**config.mk**
```make
export PLATFORM = asap7
export DESIGN_NAME = sonar_median_filter
export DESIGN_NICKNAME = d
export VERILOG_FILES = /design/src/rtl/sonar_median_filter.sv
export SDC_FILE = /design/constraint.sdc
export NUM_CORES = 1
export LEC_CHECK = 0
export ABC_AREA = 1
export BUFFER_PORTS_ARGS = -buffer_cell BUFx2_ASAP7_75t_R
export CAP_MARGIN = 5
export CELL_PAD_IN_SITES_DETAIL_PLACEMENT = 0
export CELL_PAD_IN_SITES_GLOBAL_PLACEMENT = 1
export CORE_AREA = 1 1 11.7 11.9
export CORNER = TC
export CTS_CLUSTER_SIZE = 25
export DETAILED_ROUTE_END_ITERATION = 6
export DIE_AREA = 0 0 12.7 12.9
export PLACE_DENSITY_LB_ADDON = 0.1
export SLEW_MARGIN = 40
export SYNTH_ARGS = -nofsm -noshare
export SYNTH_HDL_FRONTEND = slang
export SYNTH_SLANG_ARGS = --single-unit
```
**constraint.sdc**
```tcl
# times in ps, capacitances in fF
create_clock -name clk -period 270 [get_ports clk]
set_input_delay 0 -clock clk [delete_from_list [all_inputs] [get_ports clk]]
set_output_delay 0 -clock clk [all_outputs]
set_load 3 [all_outputs]
```
**src/rtl/sonar_median_filter.sv**
```systemverilog
`default_nettype none
// ============================================================================
// Module      : sonar_median_filter
// Description : Six-channel sonar distance filter with a valid/ready input and
//               a held-until-accepted output. Optional 3-tap median filter is
//               enabled by defining SONAR_MEDIAN_FILTER_EN. Per-channel flags
//               mark obstacles closer than THRESH.
// Revision    : 1.0 - initial release
// ============================================================================
module sonar_median_filter #(
    parameter logic [11:0] THRESH = 12'd300
) (
    input  logic        clk,
    input  logic        rst,
    input  logic [3:0]  in_ctrl,
    input  logic [23:0] in_data,
    input  logic        in_wr,
    output logic        in_rdy,
    output logic [3:0]  out_ctrl,
    output logic [23:0] out_data,
    output logic        out_wr,
    input  logic        out_wr_rdy,
    output logic [5:0]  obstacle
);

    typedef enum logic [1:0] {
        ST_IDLE = 2'd0,
        ST_CALC = 2'd1,
        ST_SEND = 2'd2
    } state_t;

    localparam int c_num_ch = 6;

    state_t      state_q, state_d;
    logic [2:0]  ch_q, ch_d;
    logic [11:0] s_q, s_d;
    logic [3:0]  out_ctrl_q, out_ctrl_d;
    logic [23:0] out_data_q, out_data_d;
    logic        out_wr_q, out_wr_d;
    logic [5:0]  obstacle_q, obstacle_d;
    logic [11:0] w_result;
    logic        w_beat_ok;
    logic        w_unused;

    // Upper sample bits carry no information for this block.
    assign w_unused  = ^in_data[23:12];
    assign w_beat_ok = !in_ctrl[3] && (in_ctrl[2:0] <= 3'd5);

`ifdef SONAR_MEDIAN_FILTER_EN
    logic [11:0] h0_q  [0:c_num_ch-1];
    logic [11:0] h0_d  [0:c_num_ch-1];
    logic [11:0] h1_q  [0:c_num_ch-1];
    logic [11:0] h1_d  [0:c_num_ch-1];
    logic [1:0]  cnt_q [0:c_num_ch-1];
    logic [1:0]  cnt_d [0:c_num_ch-1];
    logic [11:0] w_sel_h0;
    logic [11:0] w_sel_h1;
    logic [1:0]  w_sel_cnt;

    function automatic logic [11:0] median3(input logic [11:0] a,
                                            input logic [11:0] b,
                                            input logic [11:0] c);
        logic [11:0] lo;
        logic [11:0] hi;
        lo = (a < b) ? a : b;
        hi = (a < b) ? b : a;
        if (c < lo)
            return lo;
        else if (c > hi)
            return hi;
        else
            return c;
    endfunction

    always_comb begin
        w_sel_h0  = '0;
        w_sel_h1  = '0;
        w_sel_cnt = '0;
        for (int i = 0; i < c_num_ch; i++) begin
            if (ch_q == 3'(i)) begin
                w_sel_h0  = h0_q[i];
                w_sel_h1  = h1_q[i];
                w_sel_cnt = cnt_q[i];
            end
        end
    end

    // A zero sample (no echo) falls through as s, which is already 0.
    always_comb begin
        w_result = s_q;
        if ((s_q != 12'd0) && (w_sel_cnt == 2'd2))
            w_result = median3(s_q, w_sel_h0, w_sel_h1);
    end

    always_comb begin
        for (int i = 0; i < c_num_ch; i++) begin
            h0_d[i]  = h0_q[i];
            h1_d[i]  = h1_q[i];
            cnt_d[i] = cnt_q[i];
        end
        if ((state_q == ST_CALC) && (s_q != 12'd0)) begin
            for (int i = 0; i < c_num_ch; i++) begin
                if (ch_q == 3'(i)) begin
                    h1_d[i]  = h0_q[i];
                    h0_d[i]  = s_q;
                    cnt_d[i] = (cnt_q[i] == 2'd2) ? 2'd2 : cnt_q[i] + 2'd1;
                end
            end
        end
    end

    always_ff @(posedge clk or posedge rst) begin
        if (rst) begin
            for (int i = 0; i < c_num_ch; i++) begin
                h0_q[i]  <= '0;
                h1_q[i]  <= '0;
                cnt_q[i] <= '0;
            end
        end else begin
            for (int i = 0; i < c_num_ch; i++) begin
                h0_q[i]  <= h0_d[i];
                h1_q[i]  <= h1_d[i];
                cnt_q[i] <= cnt_d[i];
            end
        end
    end
`else
    assign w_result = s_q;
`endif

    always_comb begin
        state_d    = state_q;
        ch_d       = ch_q;
        s_d        = s_q;
        out_ctrl_d = out_ctrl_q;
        out_data_d = out_data_q;
        out_wr_d   = out_wr_q;
        obstacle_d = obstacle_q;
        case (state_q)
            ST_IDLE: begin
                if (in_wr && w_beat_ok) begin
                    ch_d    = in_ctrl[2:0];
                    s_d     = in_data[11:0];
                    state_d = ST_CALC;
                end
            end
            ST_CALC: begin
                out_ctrl_d = {1'b0, ch_q};
                out_data_d = {12'b0, w_result};
                for (int i = 0; i < c_num_ch; i++) begin
                    if (ch_q == 3'(i))
                        obstacle_d[i] = (s_q != 12'd0) && (w_result < THRESH);
                end
                state_d = ST_SEND;
            end
            ST_SEND: begin
                // First SEND cycle raises out_wr; the result is offered from then on.
                if (!out_wr_q) begin
                    out_wr_d = 1'b1;
                end else if (out_wr_rdy) begin
                    out_wr_d = 1'b0;
                    state_d  = ST_IDLE;
                end
            end
            default: begin
                out_wr_d = 1'b0;
                state_d  = ST_IDLE;
            end
        endcase
    end

    always_ff @(posedge clk or posedge rst) begin
        if (rst) begin
            state_q    <= ST_IDLE;
            ch_q       <= '0;
            s_q        <= '0;
            out_ctrl_q <= '0;
            out_data_q <= '0;
            out_wr_q   <= 1'b0;
            obstacle_q <= '0;
        end else begin
            state_q    <= state_d;
            ch_q       <= ch_d;
            s_q        <= s_d;
            out_ctrl_q <= out_ctrl_d;
            out_data_q <= out_data_d;
            out_wr_q   <= out_wr_d;
            obstacle_q <= obstacle_d;
        end
    end

    assign in_rdy   = (state_q == ST_IDLE);
    assign out_wr   = out_wr_q;
    assign out_ctrl = out_ctrl_q;
    assign out_data = out_data_q;
    assign obstacle = obstacle_q;

endmodule
`default_nettype wire

```
# --- Word level (Yosys, flattened, before mapping) ---
# Index checks and enable logic that the tools add are counted.
word_totals:
  ram_bits: 0
  n_memories: 0
  mem_bits_ro: 0
  elab_cells: 47
  inputBits: 32
  latch_bits: 0
  ff_bits: 39
  out_inout_bits: 36
op_classes:
  n_lt_le_gt_ge: 2
  n_eq_ne: 10
  n_reduce_logical: 16
  n_div: 0
  n_addsub: 0
  bitwise_logic: 0
  mux: 7
  mul: 0
  shifts: 0
op_table:
  columns: ["cell", "count"]
  rows:
  - ["AND reduction 2 bit", 7]
  - ["< comparator 12 x 9 -> 1 bit, second input constant", 1]
  - ["nonzero test 12 bit", 1]
  - ["equality test 3 x 2 -> 1 bit, second input constant", 2]
  - ["equality test 3 bit, second input constant", 2]
  - ["2-to-1 mux 2 bit", 3]
  - ["one-hot mux 2 bit (3 select lines)", 1]
  - ["!= test 2 bit, second input constant", 2]
  - ["equality test 3 x 1 -> 1 bit, second input constant", 1]
  - ["<= comparator 3 bit, second input constant", 1]
  - ["logical AND 1 bit", 3]
  - ["zero test 3 bit", 1]
  - ["AND reduction 3 bit", 1]
  - ["equality test 2 x 1 -> 1 bit, second input constant", 1]
  - ["equality test 2 bit, second input constant", 1]
  - ["zero test 2 bit", 1]
  - ["2-to-1 mux 1 bit", 2]
  - ["!= test 2 x 1 -> 1 bit, second input constant", 1]
  - ["one-hot mux 1 bit (2 select lines)", 1]
  - ["OR reduction 2 bit", 1]
  - ["zero test 1 bit", 1]

# --- Longest topological paths before layout ---
# Gate-level depths: netlist of the first run.
logic_depth:
  ltp_word: 5
  ltp_mapped: 6
  ltp_nobuf: 6

# --- Worst setup path before layout of the first run ---
# No wires, ideal clock.
synth_path:
  path_type: "reg-to-reg"
  startpoint: "register state_q[0]"
  endpoint: "register obstacle_q[1] (netlist: obstacle[1])"
  n_path_buf: 0
  setup_time_ps: 26.3
  t_arrival_ps: 184.0
  path_stages_with_launch: 7
  setup_slack_ps: 59.7
  cell_sequence: "DFFASRHQNx1 -> INVx1 -> AND3x2 -> INVx2 -> NOR2x1 -> NOR2x1 -> AOI21x1"
synth_via:
  elab_chain_cells: 2
synth_rtl:
  columns: ["item", "line", "rtl"]
  rows:
  - ["from (decl)", "34", "state_t state_q, state_d;"]
  - ["from (signal assigned)", "182", "state_q <= state_d;"]
  - ["equality test 2 x 1 -> 1 bit", "139", "case (state_q)"]
  - ["AND reduction 2 bit (no line)", null, null]
  - ["to (signal assigned)", "188", "obstacle_q <= obstacle_d;"]
  - ["to (decl)", "40", "logic [5:0] obstacle_q, obstacle_d;"]
# No other way between the ends.
# A chain may end at the register's enable or synchronous reset.

# --- Worst setup path after layout of the first run ---
layout_path:
  startpoint: "register state_q[1]"
  endpoint: "register s_q[4]"
layout_via:
  elab_chain_cells: 2
layout_rtl:
  columns: ["item", "line", "rtl"]
  rows:
  - ["zero test 2 bit", "139", null]
  - ["AND reduction 2 bit (no line)", null, null]
  - ["to (signal assigned)", "176", "s_q <= '0;"]
  - ["to (signal assigned)", "184", "s_q <= s_d;"]
  - ["to (decl)", "36", "logic [11:0] s_q, s_d;"]
# No other way between the ends.

==> results of run 1 <==
-- cell usage in the layout (no fill, tap or decap) --
cell,instances
AND2x2,1
AND3x1,15
AND3x2,1
AND3x4,2
AO21x1,29
AO21x2,2
AOI21x1,11
BUFx10,1
BUFx2,80
BUFx3,2
BUFx4,5
BUFx6f,1
DFFASRHQNx1,39
INVx1,37
INVx2,3
INVx3,1
NAND2x1,7
NAND2x2,2
NOR2x1,25
NOR2x2,1
NOR3x1,1
OA211x2,1
OA21x2,1
OAI21x1,1
OR3x1,1
TIEHIx1,39
TIELOx1,13
-- worst max-delay path by stage --
stage,endpoint,slack [ps],cells after the start
after floorplan,obstacle[1]$_DFFE_PP0P_,60,6
after CTS,s_q[1]$_DFFE_PP0P_,13,6
final,s_q[4]$_DFFE_PP0P_,17,6
after global placement,s_q[1]$_DFFE_PP0P_,33,5
after detailed placement,s_q[1]$_DFFE_PP0P_,31,5
after global routing,s_q[4]$_DFFE_PP0P_,3,6
-- power by group through the flow --
| stage | sequential, mW | clock [mW] | combinational [mW] |
|---|---|---|---|
| after floorplan | 0.331 | 0 | 0.284 |
| after global placement | 0.338 | 0 | 0.361 |
| after detailed placement | 0.337 | 0 | 0.362 |
| after CTS | 0.332 | 0.115 | 0.377 |
| after global routing | 0.337 | 0.121 | 0.395 |
| final | 0.331 | 0.112 | 0.370 |
-- cells in the mapped netlist --
| cell type | instances | area share [%] |
|---|---|---|
| AND3x4 | 2 | 1.5 |
| OA21x2 | 1 | 0.37 |
| TIEHIx1 | 1 | 0.16 |
| INVx3 | 1 | 0.26 |
| BUFx2 | 14 | 3.7 |
| OAI21x1 | 1 | 0.42 |
| INVx1 | 37 | 5.8 |
| TIELOx1 | 1 | 0.16 |
| AND3x2 | 1 | 0.37 |
| NAND2x2 | 2 | 1.0 |
| AO21x2 | 2 | 0.73 |
| BUFx6f | 1 | 0.52 |
| AND2x2 | 1 | 0.31 |
| AOI21x1 | 11 | 4.6 |
| OR3x1 | 1 | 0.31 |
| AND3x1 | 15 | 4.7 |
| OA211x2 | 1 | 0.42 |
| AO21x1 | 29 | 9.1 |
| NOR2x2 | 1 | 0.52 |
| BUFx3 | 3 | 0.94 |
| INVx2 | 3 | 0.63 |
| DFFASRHQNx1 | 39 | 53 |
| NOR2x1 | 25 | 7.8 |
| NOR3x1 | 1 | 0.57 |
| NAND2x1 | 7 | 2.2 |
-- logic make-up after synthesis --
logic type / synth area share (%)
buffers and inverters: 11.80
AND/OR/NAND/NOR: 19.32
AO/OA/AOI/OAI: 15.61
flip-flops: 52.95
other: 0.3133
-- per-stage QoR --
step	util (%)	total power [mW]	hold WS (ps)
floorplan	-	0.6153	7.898
global placement	29.94	0.6989	25.10
detailed placement	29.94	0.6992	24.94
CTS	32.97	0.8244	1.701
global route	32.97	0.8533	2.615
finish	32.97	0.8137	-0.9694
-- cell type report --
cell class                      count  area share, %
Multi-Input combinational cell    101          25.75
Sequential cell                    39          39.03
Clock buffer                        8          2.271
Timing Repair Buffer               81          15.86
Tap cell                           80          6.159
Tie cell                           52          6.005
Inverter                           41          4.927
-- per-layer routing --
metal  share of wire (%)  track usage [%]
M2                    40            9.367
M3                    48            8.695
M4                   6.7            1.708
M5                   5.4            2.044
M6                     0                0
M7                     0                0
-- worst min-delay path: stages --
cell   delay [ps]
BUFx2          15
BUFx2          17
INVx1           7
BUFx3          55
-- repair_timing --
item                                   4_1_cts  5_1_grt
resized for setup                            0        0
endpoints found under the hold margin       57        0
hold buffers                                36        0
-- state kept, by name (all words and copies together) (netlist names) --
signal    flops
out_ctrl      3
state_q       2
ch_q          3
obstacle      6
out_wr        1
s_q          12
out_data     12
==> metrics.md, run 1 <==
| Metric | Value |
|---|---|
| Status | `complete, but fails checks` |
| Failing checks | `hold timing` |
| Worst Reg-to-Reg Cells | `6` |
| Combinational Power Share | `a little under half` |
| Die area | `roughly 160 um^2` |
| Area of the multi-input gates | `a little under 10 um^2` |
| Max_slew headroom | `63.12%` |
| Hold crit path type | `input port to async pin` |
| Number of antenna diodes | `0` |
| Sequential share of power | `approximately 41%` |
| Crit-path cells | `AND3x4 > NAND2x2 > INVx3 > NOR2x1 > AO21x1 > BUFx2` |
| Critical Path Source | `state_q[1]$_DFFE_PP0P_` |
| Clock transition at path regs | `between 20 and 25 ps` |
| Synthesized instance count | `201` |
| Placer Congestion | `between 0.4 and 0.5` |
| Clock share of power | `between 10 and 15%` |
| Net Sw Power | `about 320 uW` |
| Post-placement cell area | `between 30 and 40 um^2` |
| First-pass GRT wire length | `921 um` |
| Share of layout cells above drive strength 1 | `around a third` |
| H-tree depth | `2` |
| Global route total overflow | `0` |
| Initial Util | `24.30%` |
| Final Hold Fails | `3` |
| FILL cells | `between 600 and 700` |
| Register area | `~15 um^2` |
| Reg2reg start | `state_q[1]$_DFFE_PP0P_` |
| PwrDens | `21,480 nW/um^2` |
| Vias | `1,989` |
| Crit path max-delay family | `simple AND/OR/NAND/NOR gates` |
| Slowest cell on the critical path | `DFFASRHQNx1` |
| Initial DRT Pass Iterations | `3` |
| Largest net degree at the start of global routing | `40` |
| Chip height | `roughly 13 um` |
| Antenna Nets Post-Route | `0` |
| M3 wire length | `between 200 and 300 um` |
| Max-slew violations | `0` |
| Cts bufs inserted | `5` |
| # Post-CTS Setup Buffers | `0` |
| Crit path max fanout | `13` |
| Setup ws final | `16.56 ps` |
| Fmax | `roughly 3.9 GHz` |
| Leakage dissipation | `between 20 and 25 nW` |
| Post-DP HPWL | `between 400 and 500 um` |
| Sequential share of the synthesized area | `between 50 and 60%` |
| I/O pin total | `68` |
| Startpoint Class | `register` |
| R2R setup slack | `approximately 17 ps` |
| Maximum VDD drop | `~4.9 mV` |
| DRT M2 WL | `between 200 and 250 um` |
| Req. time, crit path | `~310 ps` |
| Setup tns final | `0 ps` |
| Ys Warns | `1` |
| GRT Util Overall | `4.436%` |
| Mapped cell area | `27.92 um^2` |
| Die Wd | `between 10 and 15 um` |
| Root buf cell | `BUFx4` |
| Setup crit end kind | `register` |
| Net Sw Frac | `a little under 40%` |
| Post-layout min period | `around 250 ps` |
| Internal Dissipation | `491.9 uW` |
| First DRT Iteration DRCs | `78` |
| Clk Latency, worst-skew pair | `~56 ps` |
| TritonCTS clock tree | `built` |
| Vias in the first global route | `between 2,000 and 2,500` |
| M4 WL | `about 37 um` |
| RSZ-0062 raised after global routing | `no` |
| Critical Path AT | `roughly 300 ps` |
| Port Buf Inserts | `42` |
| Cell Rows | `40` |
| Largest stage delay on the critical path | `82 ps` |
| Cell Count, Final, Fillers Out | `402` |
| Syn Area/Cell | `roughly 0.14 um^2` |
| Final nets | `between 300 and 400` |
| Routed WL per cell | `around 1.4 um` |
| Vias per cell | `~5` |
| Worst r2r dst | `s_q[4]$_DFFE_PP0P_` |
| Final wirelength | `~560 um` |
| Longest Clk Path Bufs | `2` |
| Clock sinks | `39` |
| Post-Place Setup Slack | `31.43 ps` |
| CP Class | `register to register` |
| Final worst-path cycle share | `around 94%` |
| Synthesis-to-layout area growth | `35.66%` |
| Crit path buf inv count | `2` |
| Residual DRC count | `0` |
| Design area | `roughly 38 um^2` |
| Post-synth cell types | `25` |
| Dpl cells | `358` |
| Max_cap viols | `0` |
| Yosys reg bits | `39` |
| Core ar. | `about 110 um^2` |
| Setup violators final | `0` |
| Hold WS | `-0.9694 ps` |
| Worst slew pin tran | `roughly 120 ps` |
| Clock skew | `between 3 and 4 ps` |
Power figures use the tool's default switching activity.
==> inputs of run 2 (changes only) <==
--- a/config.mk
+++ b/config.mk
@@ -16,6 +16,7 @@
 export DETAILED_ROUTE_END_ITERATION = 6
 export DIE_AREA = 0 0 12.7 12.9
 export PLACE_DENSITY_LB_ADDON = 0.1
+export REMOVE_ABC_BUFFERS = 1
 export SLEW_MARGIN = 40
 export SYNTH_ARGS = -nofsm -noshare
 export SYNTH_HDL_FRONTEND = slang
==> run 2 against run 1 <==
Compared with the run above:
- the run still ends with hold timing unresolved
- via count about the same
- critical path type unchanged
- count of clock-buffer cells in the layout decreased by 2
- global-route usage increased by 0.14 points
- clock skew decreased by 1.0 ps
- non-clock buffer count increased by 2
==> metrics.md, run 2 (same netlist as run 1, synthesis figures left out) <==
| Metric | Value |
|---|---|
| Post-layout min period | `255.0 ps (+1.559 ps)` |
| Fmax | `3.922 GHz (-0.61%)` |
| PostCTS Resize Cnt | `0 (unchanged)` |
| Chip height | `12.90 um (unchanged)` |
| Cell Count, Final, Fillers Out | `402 (unchanged)` |
| Vias per cell | `4.950 (about the same)` |
| Critical Path AT | `294 ps (-2 ps)` |
| Global route total overflow | `0 (unchanged)` |
| Setup tns final | `0 ps (unchanged)` |
| Routed WL per cell | `1.468 um (+6.1%)` |
| Clock transition at path regs | `21 ps (-2 ps)` |
| Initial DRT Pass Iterations | `2 (-1)` |
| Setup ws final | `15.00 ps (-1.559 ps)` |
| PwrDens | `21,100 nW/um^2 (-1.8%)` |
| Placer Congestion | `0.5010 (+0.34%)` |
| CP Class | `register to register` |
| Worst slew pin tran | `129.6 ps (+11.57 ps)` |
| Worst Reg-to-Reg Cells | `6 (unchanged)` |
| Req. time, crit path | `309 ps (-3 ps)` |
| Die Wd | `12.70 um (unchanged)` |
| Longest Clk Path Bufs | `2 (unchanged)` |
| Port Buf Inserts | `42 (unchanged)` |
| RSZ-0062 raised after global routing | `no` |
| Area of the multi-input gates | `9.754 um^2 (unchanged)` |
| GRT Util Overall | `4.573% (+0.14 points)` |
| Vias in the first global route | `1,882 (-6.5%)` |
| Max_cap viols | `0 (unchanged)` |
| Max_slew headroom | `59.50% (-3.6 points)` |
| Final Hold Fails | `2 (-1)` |
| Largest net degree at the start of global routing | `40 (unchanged)` |
| Setup crit end kind | `register` |
| Die area | `163.8 um^2 (unchanged)` |
| Most common cell after layout, fill and taps aside | `BUFx2` |
| Crit path max fanout | `13 (unchanged)` |
| Reg2reg start | `state_q[1]$_DFFE_PP0P_` |
| Status | `complete, but fails checks` |
| Largest stage delay on the critical path | `78 ps (-4 ps)` |
| Max-slew violations | `0 (unchanged)` |
| Crit-path cells | `AND3x4 > NAND2x2 > INVx3 > NOR2x1 > AO21x1 > BUFx2` |
| Clk Latency, worst-skew pair | `55 ps (about the same)` |
| Synthesis-to-layout area growth | `35.14%` |
| Dpl cells | `359 (+0.28%)` |
| Worst r2r dst | `s_q[1]$_DFFE_PP0P_` |
| Most frequent cells in the layout | `78 x BUFx2, 39 x DFFASRHQNx1, 39 x TIEHIx1` |
| Final worst-path cycle share | `94.45% (+0.58 points)` |
| Clock sinks | `39 (unchanged)` |
| Initial Util | `24.30% (unchanged)` |
| First DRT Iteration DRCs | `64 (-18%)` |
| Core Util, Final | `32.84% (-0.13 points)` |
| Final wirelength | `590 um (+6.1%)` |
| First-pass GRT wire length | `935 um (+1.5%)` |
| Slowest cell on the critical path | `DFFASRHQNx1` |
| Antenna Nets Post-Route | `0 (unchanged)` |
| R2R setup slack | `15 ps (-2 ps)` |
| Startpoint Class | `register` |
| Cts bufs inserted | `5 (unchanged)` |
| Final nets | `355 (+0.57%)` |
| Setup violators final | `0 (unchanged)` |
| Crit path max-delay family | `simple AND/OR/NAND/NOR gates` |
| Cell Rows | `40 (unchanged)` |
| Post-Place Setup Slack | `30.60 ps (-0.8244 ps)` |
| Share of layout cells above drive strength 1 | `32.30% (unchanged)` |
| Vias | `1,990 (+0.050%)` |
| TritonCTS clock tree | `built` |
| Residual DRC count | `0 (unchanged)` |
| Hold WS | `-2.622 ps (-1.653 ps)` |
| Root buf cell | `BUFx4` |
| Post-DP HPWL | `425.5 um (+3.7%)` |
| I/O pin total | `68 (unchanged)` |
| Core ar. | `114.9 um^2 (unchanged)` |
| Crit path buf inv count | `2 (unchanged)` |
| FILL cells | `637 (+1.9%)` |
| H-tree depth | `2 (unchanged)` |
| Register area | `14.78 um^2 (unchanged)` |
| Number of antenna diodes | `0 (unchanged)` |
| Maximum VDD drop | `4.925 mV (+0.46%)` |
| Hold crit path type | `input port to async pin` |
| Leakage dissipation | `22.69 nW (-0.65%)` |
| Clock skew | `2.587 ps (-1.031 ps)` |
| Failing checks | `hold timing` |
-- run 2: cell types whose count changed in the layout (fill, tap and decap cells not counted) --
cell / change
BUFx10: -1
BUFx2: -2
BUFx3: +4
BUFx6f: -1
-- run 2: stage by stage --
stage	area (um^2)	power (mW)
final	37.73	0.7961
after detailed placement	34.42	0.6993
after global placement	34.42	0.6988
after global routing	37.73	0.8384
after floorplan	28.68	0.6063
after CTS	37.56	0.8048
-- run 2: layer usage --
metal,wire length (um),up-vias,global-route usage (%)
M1,-,797,-
M2,245,1087,10.44
M3,274,77,8.321
M4,43,29,2.044
M5,26,0,1.792
M6,0,0,0
M7,0,-,0
-- run 2: worst reg2reg max path, stage delays in order, from the launching register on --
cell	delay, ps
DFFASRHQNx1	78
AND3x4	49
NAND2x2	39
INVx3	26
NOR2x1	14
AO21x1	17
BUFx2	17
-- run 2: layout make-up --
| type | count | area share (%) |
|---|---|---|
| tie | 52 | 6.028 |
| multi-input combinational | 101 | 25.85 |
| timing repair buffer | 83 | 16.27 |
| clock buffer | 6 | 1.546 |
| inverter | 41 | 4.946 |
| tap | 80 | 6.182 |
| sequential | 39 | 39.18 |
-- run 2: timing repair --
item / 4_1_cts / 5_1_grt
setup buffers: 0 / 2
hold endpoints to repair: 56 / 0
hold buffers: 35 / 0
endpoints found under the setup margin: 0 / 3
-- run 2: where the power goes --
part	switching [mW]	leakage [nW]	total, mW	internal, mW
combinational	0.212	15.5	0.375	0.163
clock	0.0529	0.665	0.0903	0.0374
sequential	0.0553	6.50	0.331	0.276
total	0.320	22.7	0.796	0.476
-- run 2: how the worst max path moves through the flow --
stage,startpoint,endpoint,cells after the start
finish,state_q[1]$_DFFE_PP0P_,s_q[1]$_DFFE_PP0P_,6
global route,state_q[1]$_DFFE_PP0P_,s_q[0]$_DFFE_PP0P_,6
detailed placement,state_q[0]$_DFFE_PP0P_,s_q[0]$_DFFE_PP0P_,5
global placement,state_q[0]$_DFFE_PP0P_,s_q[0]$_DFFE_PP0P_,5
floorplan,state_q[1]$_DFFE_PP0P_,obstacle[2]$_DFFE_PP0P_,5
CTS,state_q[0]$_DFFE_PP0P_,s_q[0]$_DFFE_PP0P_,6
==> inputs of run 3 (changes only) <==
--- a/config.mk
+++ b/config.mk
@@ -10,11 +10,11 @@
 export CAP_MARGIN = 5
 export CELL_PAD_IN_SITES_DETAIL_PLACEMENT = 0
 export CELL_PAD_IN_SITES_GLOBAL_PLACEMENT = 1
-export CORE_AREA = 1 1 11.7 11.9
+export CORE_AREA = 1 1 9.5 9.7
 export CORNER = TC
 export CTS_CLUSTER_SIZE = 25
 export DETAILED_ROUTE_END_ITERATION = 6
-export DIE_AREA = 0 0 12.7 12.9
+export DIE_AREA = 0 0 10.5 10.7
 export PLACE_DENSITY_LB_ADDON = 0.1
 export REMOVE_ABC_BUFFERS = 1
 export SLEW_MARGIN = 40
==> run 3 against run 2 <==
Compared with the run above:
- the run now ends clean
- clock skew is 3.0 ps higher
- register-to-register slack lost 2 ps
- worst setup slack got worse by 1.5 ps
- global-route usage grew 1.4 points
==> metrics.md, run 3 (same netlist as run 1, synthesis figures left out) <==
| Metric | Value |
|---|---|
| Most frequent cells in the layout | `83 x BUFx2, 39 x DFFASRHQNx1, 39 x TIEHIx1` |
| CP Class | `register to register` |
| Crit-path cells | `AND3x4 > NAND2x2 > INVx3 > NOR2x1 > AO21x1 > BUFx2` |
| Clock skew | `5.548 ps (+2.961 ps)` |
| Max_slew headroom | `62.75% (+3.3 points)` |
| Port Buf Inserts | `42 (unchanged)` |
| Cts bufs inserted | `5 (unchanged)` |
| Number of antenna diodes | `0 (unchanged)` |
| Post-DP HPWL | `370.2 um (-13%)` |
| Global route total overflow | `0 (unchanged)` |
| Root buf cell | `BUFx2` |
| Largest stage delay on the critical path | `87 ps (+9 ps)` |
| Cell Rows | `31 (-23%)` |
| Core ar. | `70.51 um^2 (-39%)` |
| Pwr Total | `799.3 uW (+0.40%)` |
| I/O pin total | `68 (unchanged)` |
| First-pass GRT wire length | `873 um (-6.6%)` |
| Maximum VDD drop | `3.851 mV (-22%)` |
| Most common cell after layout, fill and taps aside | `BUFx2` |
| Post-layout min period | `256.5 ps (+1.515 ps)` |
| H-tree depth | `2 (unchanged)` |
| Final wirelength | `505 um (-14%)` |
| Vias per cell | `5.164 (+4.3%)` |
| Register area | `14.78 um^2 (unchanged)` |
| Design area | `37.18 um^2 (-1.5%)` |
| Final nets | `353 (-0.56%)` |
| Final worst-path cycle share | `95.01% (+0.56 points)` |
| Leakage dissipation | `22.54 nW (-0.66%)` |
| Crit path max fanout | `13 (unchanged)` |
| Vias | `1,983 (-0.35%)` |
| Core Util, Final | `52.73% (+20 points)` |
| Max-slew violations | `0 (unchanged)` |
| Crit path max-delay family | `simple AND/OR/NAND/NOR gates` |
| First DRT Iteration DRCs | `29 (-55%)` |
| Die Wd | `10.50 um (-17%)` |
| Status | `finished clean` |
| Clock transition at path regs | `40 ps (+18 ps)` |
| Setup crit end kind | `register` |
| Setup violators final | `0 (unchanged)` |
| Antenna Nets Post-Route | `0 (unchanged)` |
| Startpoint Class | `register` |
| Area of the multi-input gates | `9.754 um^2 (unchanged)` |
| Clock sinks | `39 (unchanged)` |
| Share of layout cells above drive strength 1 | `32.30% (unchanged)` |
| Final Hold Fails | `0 (-2)` |
| RSZ-0062 raised after global routing | `no` |
| Initial DRT Pass Iterations | `3 (+1)` |
| PwrDens | `21,500 nW/um^2 (+1.9%)` |
| Vias in the first global route | `1,965 (+4.4%)` |
| Max_cap viols | `0 (unchanged)` |
| FILL cells | `430 (-32%)` |
| Hold crit path type | `input port to register` |
| Residual DRC count | `0 (unchanged)` |
| Die area | `112.4 um^2 (-31%)` |
| Longest Clk Path Bufs | `2 (unchanged)` |
| Routed WL per cell | `1.315 um (-10%)` |
| Req. time, crit path | `309 ps (about the same)` |
| Largest net degree at the start of global routing | `40 (unchanged)` |
| Synthesis-to-layout area growth | `33.16%` |
| Chip height | `10.70 um (-17%)` |
| Critical Path AT | `296 ps (+2 ps)` |
| Initial Util | `39.60% (+15 points)` |
| GRT Util Overall | `6.005% (+1.4 points)` |
| Fmax | `3.898 GHz (-0.59%)` |
| Slowest cell on the critical path | `DFFASRHQNx1` |
| Worst slew pin tran | `119.2 ps (-10.41 ps)` |
| TritonCTS clock tree | `built` |
| Placer Congestion | `0.5114 (+2.1%)` |
| Post-placement cell area | `33.81 um^2 (-1.8%)` |
| Clk Latency, worst-skew pair | `55 ps (about the same)` |
| Setup tns final | `0 ps (unchanged)` |
| Crit path buf inv count | `2 (unchanged)` |
[run 3: area by class of cell]
cell class / instances / area share, %
inverters: 41 / 5.020
tie cells: 52 / 6.118
flip-flops and latches: 39 / 39.76
repair buffers: 81 / 16.00
clock buffers: 6 / 1.529
clock inverters: 2 / 0.4706
well taps: 62 / 4.863
multi-input cells: 101 / 26.24
[run 3: metal layers]
metal	wire length [um]	GRT usage, %
M6	0	0
M3	232	11.38
M2	202	13.08
M7	0	0
M5	22	2.371
M4	47	2.705
[run 3: path summary, 6_finish.rpt]
| kind | cells after the start | end | slack [ps] | from |
|---|---|---|---|---|
| max in group asynchronous | 5 | obstacle[4]$_DFFE_PP0P_ | 223 | rst |
| min in group asynchronous | 5 | out_ctrl[1]$_DFFE_PP0P_ | 10 | rst |
| max | 6 | s_q[0]$_DFFE_PP0P_ | 13 | state_q[1]$_DFFE_PP0P_ |
| max reg2reg | 6 | s_q[0]$_DFFE_PP0P_ | 13 | state_q[1]$_DFFE_PP0P_ |
| min reg2reg | 3 | obstacle[3]$_DFFE_PP0P_ | 65 | obstacle[3]$_DFFE_PP0P_ |
| min | 5 | s_q[6]$_DFFE_PP0P_ | 3 | in_data[6] |
[run 3: power by group]
group / internal [mW] / switching, mW / total [mW]
Sequential: 0.275 / 0.0563 / 0.331
Combinational: 0.160 / 0.210 / 0.369
Clock: 0.0383 / 0.0607 / 0.0990
Total: 0.472 / 0.327 / 0.799
[run 3: repair_timing]
item,4_1_cts,5_1_grt
resized for setup,0,0
endpoints found under the hold margin,56,0
hold buffers,36,0
setup buffers,0,0
[run 3: tightest hold or removal path, cell delays in order]
cell    delay, ps
BUFx2          15
BUFx2          17
BUFx2          17
AND3x1         14
AO21x1         17
[run 3: through the flow]
step | hold WS (ps) | cells | worst slack [ps]
6_report | 2.571 | 384 | 13.48
4_1_cts | 1.893 | 384 | 15.81
2_1_floorplan | 7.898 | 233 | 32.77
3_3_place_gp | 24.88 | 340 | 35.39
5_1_grt | 0.1795 | 384 | 1.252
3_5_place_dp | 25.25 | 340 | 34.94
